==> config.mk <==
export PLATFORM = ihp-sg13g2
export DESIGN_NAME = crc_stream
export DESIGN_NICKNAME = d
export VERILOG_FILES = /design/src/rtl/crc_stream.sv
export SDC_FILE = /design/constraint.sdc
export NUM_CORES = 1
export LEC_CHECK = 0
export BUFFER_PORTS_ARGS = -buffer_cell sg13g2_buf_4
export CAP_MARGIN = 20
export CORE_MARGIN = 18
export CORE_UTILIZATION = 46
export DETAILED_ROUTE_END_ITERATION = 10
export PLACE_DENSITY = 0.69
export SLEW_MARGIN = 10
export SYNTH_ARGS = -nofsm -noshare
export SYNTH_HDL_FRONTEND = slang
export SYNTH_SLANG_ARGS = --single-unit
==> constraint.sdc <==
create_clock -name clk -period 2.9 [get_ports clk]
set_clock_uncertainty 0.2 [all_clocks]
set_input_delay 0.29 -clock clk [delete_from_list [all_inputs] [get_ports clk]]
set_output_delay 0.29 -clock clk [all_outputs]
set_load 0.03 [all_outputs]
==> src/rtl/crc_stream.sv <==
// Streaming CRC engine: accepts one DATA_W word per N+1 cycles and chains
// BPC unaugmented LFSR steps per clock. Frames span many words and are
// delimited by in_first/in_last; the finished CRC is published with a
// one-cycle crc_valid strobe.
//
// state | meaning
// ------+---------------------------------------------------------------
// IDLE  | waiting for a word, in_ready=1
// BUSY  | shifting the captured word through the LFSR, N = DATA_W/BPC edges
module crc_stream #(
  parameter int              DATA_W  = 32,
  parameter int              CRC_W   = 32,
  parameter logic [CRC_W-1:0] POLY    = 32'h04C11DB7,
  parameter logic [CRC_W-1:0] INIT    = 32'hFFFFFFFF,
  parameter logic [CRC_W-1:0] XOR_OUT = 32'hFFFFFFFF,
  parameter bit              REFIN   = 1'b1,
  parameter bit              REFOUT  = 1'b1,
  parameter int              BPC     = 1
) (
  input  logic              clk,
  input  logic              rst,
  input  logic              clr,
  input  logic              in_valid,
  output logic              in_ready,
  input  logic [DATA_W-1:0] in_data,
  input  logic              in_first,
  input  logic              in_last,
  output logic [CRC_W-1:0]  crc,
  output logic              crc_valid,
  output logic              busy
);

  localparam int N     = (BPC == 0) ? 1 : DATA_W / BPC;
  localparam int CNT_W = (N > 1) ? $clog2(N) : 1;

  if (BPC == 0 || BPC > DATA_W || (DATA_W % BPC) != 0 || CRC_W < 8 || CRC_W > 64)
  begin : g_param_check
    $fatal(1, "crc_stream: illegal DATA_W/BPC/CRC_W combination");
  end

  typedef enum logic [0:0] {
    IDLE = 1'b0,
    BUSY = 1'b1
  } state_t;

  state_t             state_q, state_d;
  logic [CRC_W-1:0]   lfsr_q, lfsr_d;
  logic [CRC_W-1:0]   crc_q, crc_d;
  logic               crc_valid_q, crc_valid_d;
  logic [DATA_W-1:0]  sreg_q, sreg_d;
  logic               last_q, last_d;
  logic [CNT_W-1:0]   cnt_q, cnt_d;

  logic [CRC_W-1:0]   lfsr_next;
  logic [DATA_W-1:0]  sreg_next;
  logic [CRC_W-1:0]   lfsr_rev;

  // BPC chained LFSR steps; bits leave the shift register LSB or MSB first
  always_comb begin : p_step
    logic b;
    logic fb;
    lfsr_next = lfsr_q;
    sreg_next = sreg_q;
    for (int i = 0; i < BPC; i++) begin
      if (REFIN) begin
        b         = sreg_next[0];
        sreg_next = sreg_next >> 1;
      end else begin
        b         = sreg_next[DATA_W-1];
        sreg_next = sreg_next << 1;
      end
      fb        = lfsr_next[CRC_W-1] ^ b;
      lfsr_next = {lfsr_next[CRC_W-2:0], 1'b0} ^ (fb ? POLY : '0);
    end
  end

  // Bit-reversed view of the final register value for REFOUT
  always_comb begin
    lfsr_rev = '0;
    for (int i = 0; i < CRC_W; i++) begin
      lfsr_rev[i] = lfsr_next[CRC_W-1-i];
    end
  end

  // Next-state, datapath updates and result publication; clr overrides all
  always_comb begin
    state_d     = state_q;
    lfsr_d      = lfsr_q;
    crc_d       = crc_q;
    crc_valid_d = 1'b0;
    sreg_d      = sreg_q;
    last_d      = last_q;
    cnt_d       = cnt_q;
    if (clr) begin
      state_d = IDLE;
      lfsr_d  = INIT;
    end else begin
      case (state_q)
        IDLE: begin
          if (in_valid) begin
            state_d = BUSY;
            sreg_d  = in_data;
            last_d  = in_last;
            cnt_d   = CNT_W'(N - 1);
            if (in_first) begin
              lfsr_d = INIT;
            end
          end
        end
        BUSY: begin
          sreg_d = sreg_next;
          lfsr_d = lfsr_next;
          if (cnt_q == '0) begin
            state_d = IDLE;
            if (last_q) begin
              crc_d       = (REFOUT ? lfsr_rev : lfsr_next) ^ XOR_OUT;
              crc_valid_d = 1'b1;
              lfsr_d      = INIT;
            end
          end else begin
            cnt_d = cnt_q - 1'b1;
          end
        end
        default: state_d = IDLE;
      endcase
    end
  end

  // State and datapath registers
  always_ff @(posedge clk or negedge rst) begin
    if (!rst) begin
      state_q     <= IDLE;
      lfsr_q      <= INIT;
      crc_q       <= '0;
      crc_valid_q <= 1'b0;
      sreg_q      <= '0;
      last_q      <= 1'b0;
      cnt_q       <= '0;
    end else begin
      state_q     <= state_d;
      lfsr_q      <= lfsr_d;
      crc_q       <= crc_d;
      crc_valid_q <= crc_valid_d;
      sreg_q      <= sreg_d;
      last_q      <= last_d;
      cnt_q       <= cnt_d;
    end
  end

  assign in_ready  = (state_q == IDLE) && !clr;
  assign busy      = (state_q == BUSY);
  assign crc       = crc_q;
  assign crc_valid = crc_valid_q;

endmodule

==> results_dict.tcl, run 1 <==
set metrics [dict create \
    crit_fanout 8 \
    drv_fanout 1 \
    syn-cell-area_um2 8220 \
    outcome "complete, but fails checks" \
    rows 35 \
    period_share_pct 63.3 \
    layout_min_cycle_time_ps 1830 \
    p_leak_nw 527 \
    yosys_warnings 1 \
    numClockSinks 104 \
    path_cells "buf_1 > nor2b_2 > nand4_1 > buf_1 > buf_1 > buf_1 > o21ai_1" \
    syn_avg_cell_area_um2 17.6 \
    hpwl_um 10500 \
    synth_ff_type "dfrbpq_1" \
    cts-root-buf "buf_4" \
    start_util_pct 46.7 \
    finalHoldViolations 0 \
    fin_nets 654 \
    synth_most_common_cell "o21ai_1" \
    num-fill-cells 905 \
    cts.repair.resized 0 \
    slowest_delay_ps 350 \
    antenna_found_initial 0 \
    worstMarginPinSlew_ps 505 \
    track_usage_pct 6.86 \
    die_h_um 170 \
    globalRoute.totalOverflow 0 \
    tns_ps 0 \
    synth.area.top_cells "dfrbpq_1, o21ai_1, nand2_1" \
    io_buffers 72 \
    first_pass_iters 4 \
    hold_path.class "in -> reg" \
    routedWlPerCell_um 22.6 \
    design.die.area_um2 28800 \
    die_w_um 170 \
    finalSetupViolations 0 \
    critPathLaunchType "flop" \
    numCtsBuffers 17 \
    cp_slowest_cell "nand4_1" \
    hold_start "clr" \
    placed_cells 562 \
    cp.arrival_ps 1830 \
    reg2reg_from "busy$_DFF_PN0_" \
    cts.clk_slew.worst_paths_ps 40 \
    relSlewSlack_pct 79.9 \
    ant_nets 0 \
    stdcell_count 622 \
    synth_cell_types 22 \
    diodes 0 \
    cp_data_required_time_ps 2890 \
    grt_pass1_vias 3792 \
    syn-num-nets 504 \
    nWellTaps 0 \
    crit_top_cell "buf_1" \
    rsz0062_at_grt "false" \
    core_area_um2 17600 \
    ys_seq_area_share_pct 62.0 \
    power_mw 3.38 \
    violations "max-fanout violations" \
    ys_ff_latch 104 \
    crit_path_end_kind "flop" \
    crit_path_start "busy$_DFF_PN0_" \
    syn_to_final_growth_pct 26.2 \
    layout-drive-gt1-share_pct 15.0 \
    synthDominantCellAreaShare_pct 62.0 \
    place_congestion 0.520 \
    wl_um 14100 \
    synthCells 466 \
    fmax_mhz 545 \
    drv_slew 0 \
    ctsHtreeMaxLevel 4 \
    path_class "reg -> reg" \
    cts_buffer_depth 2 \
    via_per_inst 5.72 \
    ios 73 \
    remaining_drc_errors 0 \
    clock_latency_ps 330 \
    synth_top_area_cell "dfrbpq_1" \
    crit_family "buffers and inverters" \
    grt_pass1_wl_um 23100 \
    powerDensity_nw_per_um2 326 \
    cp_num_buf_inv 4 \
    grt_max_degree 17 \
    num_vias 3559 \
    cts_tree "done" \
    synthTopCellsByCount "o21ai_1, dfrbpq_1, nand2_1, a21oi_1, and2_1" \
    ir_drop_uv 5170 \
    drt-initial-drc-count 156 \
    max_cap_violations 0 \
]
==> flip-flops by register name, summed over array words and instances (netlist names) <==
signal	cells
crc	32
lfsr_q	32
sreg_q	32
cnt_q	5
busy	1
crc_valid	1
last_q	1
==> worst reg2reg max path: cells and delay by family, from the launching register on <==
| family | cells | stage delay (ps) |
|---|---|---|
| buf+inv | 4 | 650 |
| simple gates | 2 | 520 |
| flops | 1 | 220 |
| compound gates | 1 | 110 |
==> timing repair <==
item / 4_1_cts / 5_1_grt
setup buffers: 0 / 0
hold endpoints to repair: 34 / 1
hold buffers: 34 / 1
==> per-layer routing <==
layer	global-route usage, %	wire (µm)	vias to the layer above
Metal4	0	222	0
Metal3	10.9	6340	36
Metal5	0	0	-
Metal2	17.2	7490	1605
Metal1	-	-	1918
==> layout make-up <==
class	count	area (µm²)	area share (%)
sequential	104	5090	49.1
multi-input combinational	307	2700	26.0
clock inverter	8	43.5	0.420
timing repair buffer	160	2000	19.3
inverter	26	142	1.36
clock buffer	17	392	3.78
==> power breakdown <==
group / total [mW] / internal [mW] / switching, mW
combinational: 0.390 / 0.176 / 0.214
sequential: 2.23 / 2.17 / 0.0663
clock: 0.756 / 0.424 / 0.332
total: 3.38 / 2.77 / 0.612
==> cells in the final DEF (no fill, tap or decap), drive strengths merged <==
cell,n
nand3,3
nor2b,1
or2,2
o21ai,106
mux2,1
a21oi,32
nand2b,2
nand4,1
dfrbpq,104
nor3,3
a22oi,3
dlygate4sd3,35
xnor2,14
and2,32
buf,142
nand2,103
nor2,4
inv,34
==> worst paths after layout <==
check | end | slack, ps | depth (start not counted)
setup / recovery | crc[22]$_DFFE_PN0P_ | 1070 | 7
hold / removal | cnt_q[1]$_DFFE_PN0P_ | 20 | 3
setup reg to reg | crc[22]$_DFFE_PN0P_ | 1070 | 7
hold reg to reg | sreg_q[25]$_DFFE_PN0P_ | 80 | 2
max in group asynchronous | crc[22]$_DFFE_PN0P_ | 1440 | 5
min in group asynchronous | crc[7]$_DFFE_PN0P_ | 340 | 2
==> metrics by stage <==
| stage | area, µm² | hold slack [ps] | util (%) | setup WS (ps) |
|---|---|---|---|---|
| detailed placement | 9370 | 74.9 | 53.2 | 1080 |
| CTS | 10400 | 4.85 | 58.9 | 1060 |
| finish | 10400 | 17.1 | 59.0 | 1070 |
| floorplan | 8220 | 61.4 | - | 1580 |
| global route | 10400 | 3.68 | 59.0 | 879 |
| global placement | 9370 | 70.4 | 53.2 | 1180 |
==> logic make-up after synthesis <==
| logic type | count (synthesis) | share of synthesized area [%] |
|---|---|---|
| flops | 104 | 62.0 |
| mux | 1 | 0.221 |
| simple gates | 151 | 14.5 |
| compound gates | 141 | 15.6 |
| xor+xnor | 14 | 2.47 |
| buf+inv | 55 | 5.17 |
No activity file was read; power rests on OpenSTA's default activity.
==> inputs of run 2 (changes only) <==
ABC_AREA = 1   (was unset)
PLACE_DENSITY = 0.68   (was 0.69)
clock period = 1.7 ns   (was 2.9 ns; I/O delays follow)
==> results_dict.tcl, run 2 <==
set metrics [dict create \
    path_class "in -> reg" \
    comb_power_share_pct 12.4 \
    num-fill-cells 1017 \
    crit_path_end_kind "flop" \
    power_switching_mw 1.09 \
    crit_end "last_q$_DFFE_PN0P_" \
    drv_fanout 1 \
    nWellTaps 0 \
    io_buffers 72 \
    powerDensity_nw_per_um2 519 \
    p_clk_share_pct 22.6 \
    cts.clk_slew.worst_paths_ps 40 \
    p_leak_nw 548 \
    cp_data_required_time_ps 1730 \
    hpwl_um 11700 \
    antenna_found_initial 0 \
    synthTopCellsByCount "nand2_1, dfrbpq_1, nand3_1, o21ai_1, nand2b_1" \
    routedWlPerCell_um 21.4 \
    rows 36 \
    layout_commonest_cell "nand2_1" \
    finalHoldViolations 0 \
    cp.arrival_ps 1630 \
    finalSetupViolations 0 \
    reg2reg_from "busy$_DFF_PN0_" \
    die_w_um 175 \
    rsz0062_at_grt "false" \
    num_vias 4165 \
    cts-root-buf "buf_4" \
    max_cap_violations 0 \
    grt_pass1_wl_um 25800 \
    internal_power_mw 4.72 \
    r2r_slack_ps 130 \
    first_pass_iters 4 \
    swShare_pct 18.8 \
    drt-initial-drc-count 229 \
    ys_seq_area_share_pct 57.6 \
    syn-cell-area_um2 8850 \
    grt_pass1_vias 4248 \
    violations "max-fanout violations" \
    outcome "complete, but fails checks" \
    cp_num_buf_inv 4 \
    fin_nets 768 \
    cts.repair.resized 0 \
    syn_to_final_growth_pct 26.6 \
    core_area_um2 18800 \
    synthCells 553 \
    path_cells "dlygate4sd3_1 > buf_4 > nor2_1 > nand2_1 > buf_1 > nor2_1 > a21oi_1 > dlygate4sd3_1" \
    final_util_pct 59.6 \
    start_util_pct 47.1 \
    grt_max_degree 17 \
    track_usage_pct 7.28 \
    ctsHtreeMaxLevel 4 \
    crit_family "buffers and inverters" \
    fmax_mhz 624 \
    crit_fanout 6 \
    synth_top_area_cell "dfrbpq_1" \
    worstMarginPinSlew_ps 240 \
    wl_metal2_um 8700 \
    numCtsBuffers 17 \
    r2r-end "last_q$_DFFE_PN0P_" \
    design.die.area_um2 30500 \
    synthDominantCellAreaShare_pct 57.6 \
    period_share_pct 94.2 \
    ys_ff_latch 104 \
    clock_latency_ps 350 \
    hold_path.class "reg -> reg" \
    via_per_inst 5.66 \
    die_h_um 175 \
    slowest_delay_ps 390 \
    synth_most_common_cell "nand2_1" \
    final_cell_mix "nand2_1, dfrbpq_1, nand3_1, buf_1, buf_4" \
    syn_avg_cell_area_um2 16.0 \
    route.metal4.wl_um 269 \
    synth.area.top_cells "dfrbpq_1, nand2_1, nand3_1" \
    remaining_drc_errors 0 \
    ios 73 \
    yosys_warnings 1 \
    cts_buffer_depth 2 \
    p_seq_share_pct 65.0 \
    cp_slowest_cell "dlygate4sd3_1" \
    crit_cells 8 \
    wl_metal3_um 6800 \
    numClockSinks 104 \
    place_congestion 0.504 \
    synth_cell_types 17 \
    tns_ps 0 \
    drv_slew 0 \
    crit_path_start "clr" \
    ir_drop_uv 9940 \
    cts_tree "done" \
    syn-num-nets 591 \
    reg2regPathDepth 6 \
    globalRoute.totalOverflow 0 \
    relSlewSlack_pct 90.4 \
    critPathLaunchType "primary input" \
    layout-drive-gt1-share_pct 13.0 \
    layout_min_cycle_time_ps 1600 \
    synth_ff_type "dfrbpq_1" \
    diodes 0 \
    ant_nets 0 \
    wl_um 15800 \
]
## run 2: changes by cell type after synthesis, moves of 3 or more
cell,previous run,this run
nand3_1,3,85
buf_8,1,5
a21oi_1,32,2
o21ai_1,106,66
xnor2_1,14,0
buf_1,12,20
nand2_1,103,191
and2_1,32,0
a22oi_1,3,0
nand2b_1,2,45
inv_1,26,14
buf_2,11,6
## run 2: cell type report
cell class              count  area (µm²)  area share, %
clock buffers              17         392           3.50
multi-input cells         398        3280           29.2
repair buffers            195        2320           20.7
clock inverters             8        43.5          0.389
flip-flops and latches    104        5090           45.5
inverters                  14        76.2          0.680
## run 2: cells by family after synthesis
kind of cell    after synthesis  synth area share [%]
compound gates               69                  7.11
flops                       104                  57.6
buf+inv                      51                  5.43
simple gates                329                  29.9
## run 2: power groups by stage
stage | clock [mW] | sequential [mW] | combinational [mW]
2_1_floorplan | 0 | 3.82 | 0.379
3_3_place_gp | 0 | 3.81 | 0.624
3_5_place_dp | 0 | 3.81 | 0.641
4_1_cts | 1.35 | 3.78 | 0.714
5_1_grt | 1.44 | 3.80 | 0.808
6_report | 1.31 | 3.78 | 0.720
## run 2: worst min-delay path by stage
stage	startpoint	endpoint	slack, ps	cells after the start
2_1_floorplan	rst	busy$_DFF_PN0_	70	0
3_3_place_gp	sreg_q[2]$_DFFE_PN0P_	sreg_q[2]$_DFFE_PN0P_	80	2
3_5_place_dp	crc[18]$_DFFE_PN0P_	crc[18]$_DFFE_PN0P_	80	2
4_1_cts	sreg_q[12]$_DFFE_PN0P_	sreg_q[12]$_DFFE_PN0P_	90	2
5_1_grt	crc[28]$_DFFE_PN0P_	crc[28]$_DFFE_PN0P_	110	2
6_report	crc[18]$_DFFE_PN0P_	crc[18]$_DFFE_PN0P_	90	2
## run 2: tightest hold or removal path, cell delays in order (launching register included)
cell	delay, ps
dfrbpq_1	180
nand2_1	40
nand2_1	40
## run 2: stage by stage
stage	std cells	hold WS, ps	cell area (µm²)	setup slack (ps)	power [mW]
4_1_cts	734	93.8	11200	152	5.84
2_1_floorplan	553	67.0	8850	352	4.19
3_3_place_gp	668	78.6	10100	251	4.43
5_1_grt	736	106	11200	26.2	6.05
3_5_place_dp	668	82.4	10100	159	4.46
6_report	736	91.8	11200	97.9	5.81
## run 2: routing by layer
| metal | share of wire [%] | track usage [%] |
|---|---|---|
| Metal5 | 0 | 0 |
| Metal4 | 1.7 | 0 |
| Metal3 | 43 | 10.9 |
| Metal2 | 55 | 19.2 |
## run 2: timing repair
item / in CTS / in global routing
setup buffers: 0 / 2
hold buffers: 41 / 0
setup endpoints to repair: 0 / 6
endpoints found under the hold margin: 40 / 0
==> inputs of run 3 (changes only) <==
CORE_UTILIZATION = 57   (was 46)
PLACE_DENSITY = 0.82   (was 0.68)
TNS_END_PERCENT = 1   (was unset)
==> results_dict.tcl, run 3 (synthesized netlist as in run 2, its figures left out) <==
set metrics [dict create \
    outcome "complete, but fails checks" \
    violations "max-fanout violations" \
    rsz0062_at_grt "false" \
    drv_slew 0 \
    antenna_found_initial 0 \
    routedWlPerCell_um 22.2 \
    die_h_um 161 \
    hold_start "clr" \
    cts.repair.resized 0 \
    grt_pass1_vias 4297 \
    finalSetupViolations 0 \
    power_switching_mw 1.11 \
    p_clk_share_pct 22.7 \
    clock_latency_ps 340 \
    p_seq_share_pct 65.0 \
    core_area_um2 15000 \
    p_leak_nw 331 \
    cts_buffer_depth 2 \
    top_layer_used "Metal4" \
    grt_max_degree 17 \
    finalHoldViolations 0 \
    wl_metal2_um 8940 \
    design.die.area_um2 25800 \
    wl_metal3_um 6780 \
    worstMarginPinSlew_ps 245 \
    first_pass_iters 4 \
    crit_path_end_kind "flop" \
    drt-initial-drc-count 260 \
    fmax_mhz 651 \
    reg2regPathDepth 8 \
    final_cell_mix "nand2_1, dfrbpq_1, nand3_1, buf_1, buf_4" \
    internal_power_mw 4.70 \
    ios 73 \
    tns_ps 0 \
    route.metal4.wl_um 534 \
    track_usage_pct 8.71 \
    critPathLaunchType "flop" \
    relSlewSlack_pct 90.2 \
    fin_nets 765 \
    ant_nets 0 \
    via_per_inst 5.74 \
    cp_data_required_time_ps 1710 \
    syn_to_final_growth_pct 26.0 \
    numCtsBuffers 17 \
    rows 32 \
    diodes 0 \
    ir_drop_uv 13100 \
    r2r-end "crc[24]$_DFFE_PN0P_" \
    finalWorstSetupSlack_ps 163 \
    hold_depth 5 \
    cts_tree "done" \
    crit_fanout 8 \
    r2r_slack_ps 160 \
    hold_path.class "in -> reg" \
    period_share_pct 90.4 \
    numClockSinks 104 \
    drv_fanout 1 \
    cts.clk_slew.worst_paths_ps 40 \
    place_congestion 0.542 \
    powerDensity_nw_per_um2 521 \
    nWellTaps 0 \
    worstHoldEndpoint "cnt_q[0]$_DFFE_PN0P_" \
    cp.arrival_ps 1550 \
    grt_pass1_wl_um 26500 \
    start_util_pct 58.9 \
    num_vias 4207 \
    wl_um 16300 \
    reg2reg_from "cnt_q[0]$_DFFE_PN0P_" \
    die_w_um 161 \
    ctsHtreeMaxLevel 4 \
    hpwl_um 12000 \
    layout_commonest_cell "nand2_1" \
    swShare_pct 19.1 \
    max_cap_violations 0 \
    path_class "reg -> reg" \
    dp_slack_ps 187 \
    io_buffers 72 \
    comb_power_share_pct 12.3 \
    remaining_drc_errors 0 \
    layout_min_cycle_time_ps 1540 \
    cts-root-buf "buf_4" \
    globalRoute.totalOverflow 0 \
    layout-drive-gt1-share_pct 13.2 \
]
run 3: cell count changes in the layout (fill, tap and decap cells not counted):
cell,delta
buf_2,+2
buf_1,-1
dlygate4sd3_1,-3
buf_4,-1
run 3: worst max-delay path by stage:
stage,from,to,slack [ps],cells past startpoint
after global routing,cnt_q[0]$_DFFE_PN0P_,crc[24]$_DFFE_PN0P_,30,8
after global placement,cnt_q[0]$_DFFE_PN0P_,crc[18]$_DFFE_PN0P_,290,8
after floorplan,busy$_DFF_PN0_,cnt_q[0]$_DFFE_PN0P_,350,5
after detailed placement,cnt_q[0]$_DFFE_PN0P_,crc[24]$_DFFE_PN0P_,190,8
after CTS,cnt_q[0]$_DFFE_PN0P_,crc[24]$_DFFE_PN0P_,140,8
final,cnt_q[0]$_DFFE_PN0P_,crc[24]$_DFFE_PN0P_,160,8
run 3: worst max-delay path, cell delays in order, from the launching register on:
cell and delay (ps):
dfrbpq_1 220, nor2_2 100, nand3_1 200, nor2_2 110, nand3_1 110, buf_1 180
buf_1 170, nand2_1 60, nand2_1 60
run 3: power groups by stage:
stage | sequential, mW | combinational, mW | clock (mW)
final | 3.78 | 0.715 | 1.32
after global routing | 3.80 | 0.798 | 1.43
after CTS | 3.78 | 0.709 | 1.34
after detailed placement | 3.81 | 0.646 | 0
after global placement | 3.81 | 0.620 | 0
after floorplan | 3.82 | 0.379 | 0
run 3: final cells by class:
type / instances / area, µm²
Sequential cell: 104 / 5090
Fill cell: 637 / 3890
Multi-Input combinational cell: 398 / 3280
Timing Repair Buffer: 192 / 2270
Clock buffer: 17 / 392
Inverter: 14 / 76.2
Clock inverter: 8 / 43.5
run 3: stage by stage:
| stage | instances | power, mW | util (%) | hold slack, ps | area, µm² |
|---|---|---|---|---|---|
| 3_3_place_gp | 669 | 4.43 | 67.1 | 79.2 | 10100 |
| 2_1_floorplan | 553 | 4.19 | - | 67.0 | 8850 |
| 6_report | 733 | 5.81 | 74.2 | 32.4 | 11200 |
| 5_1_grt | 733 | 6.03 | 74.2 | 36.7 | 11200 |
| 4_1_cts | 732 | 5.83 | 74.1 | 19.0 | 11100 |
| 3_5_place_dp | 669 | 4.46 | 67.1 | 81.7 | 10100 |
run 3: what timing repair did:
item | CTS | global route
setup buffers | 0 | 1
hold buffers | 38 | 0
endpoints found under the setup margin | 0 | 1
endpoints found under the hold margin | 43 | 0
run 3: per-layer routing:
| layer | vias up | track usage, % |
|---|---|---|
| Metal5 | - | 0 |
| Metal2 | 1880 | 23.4 |
| Metal4 | 0 | 0.141 |
| Metal1 | 2241 | - |
| Metal3 | 86 | 12.6 |
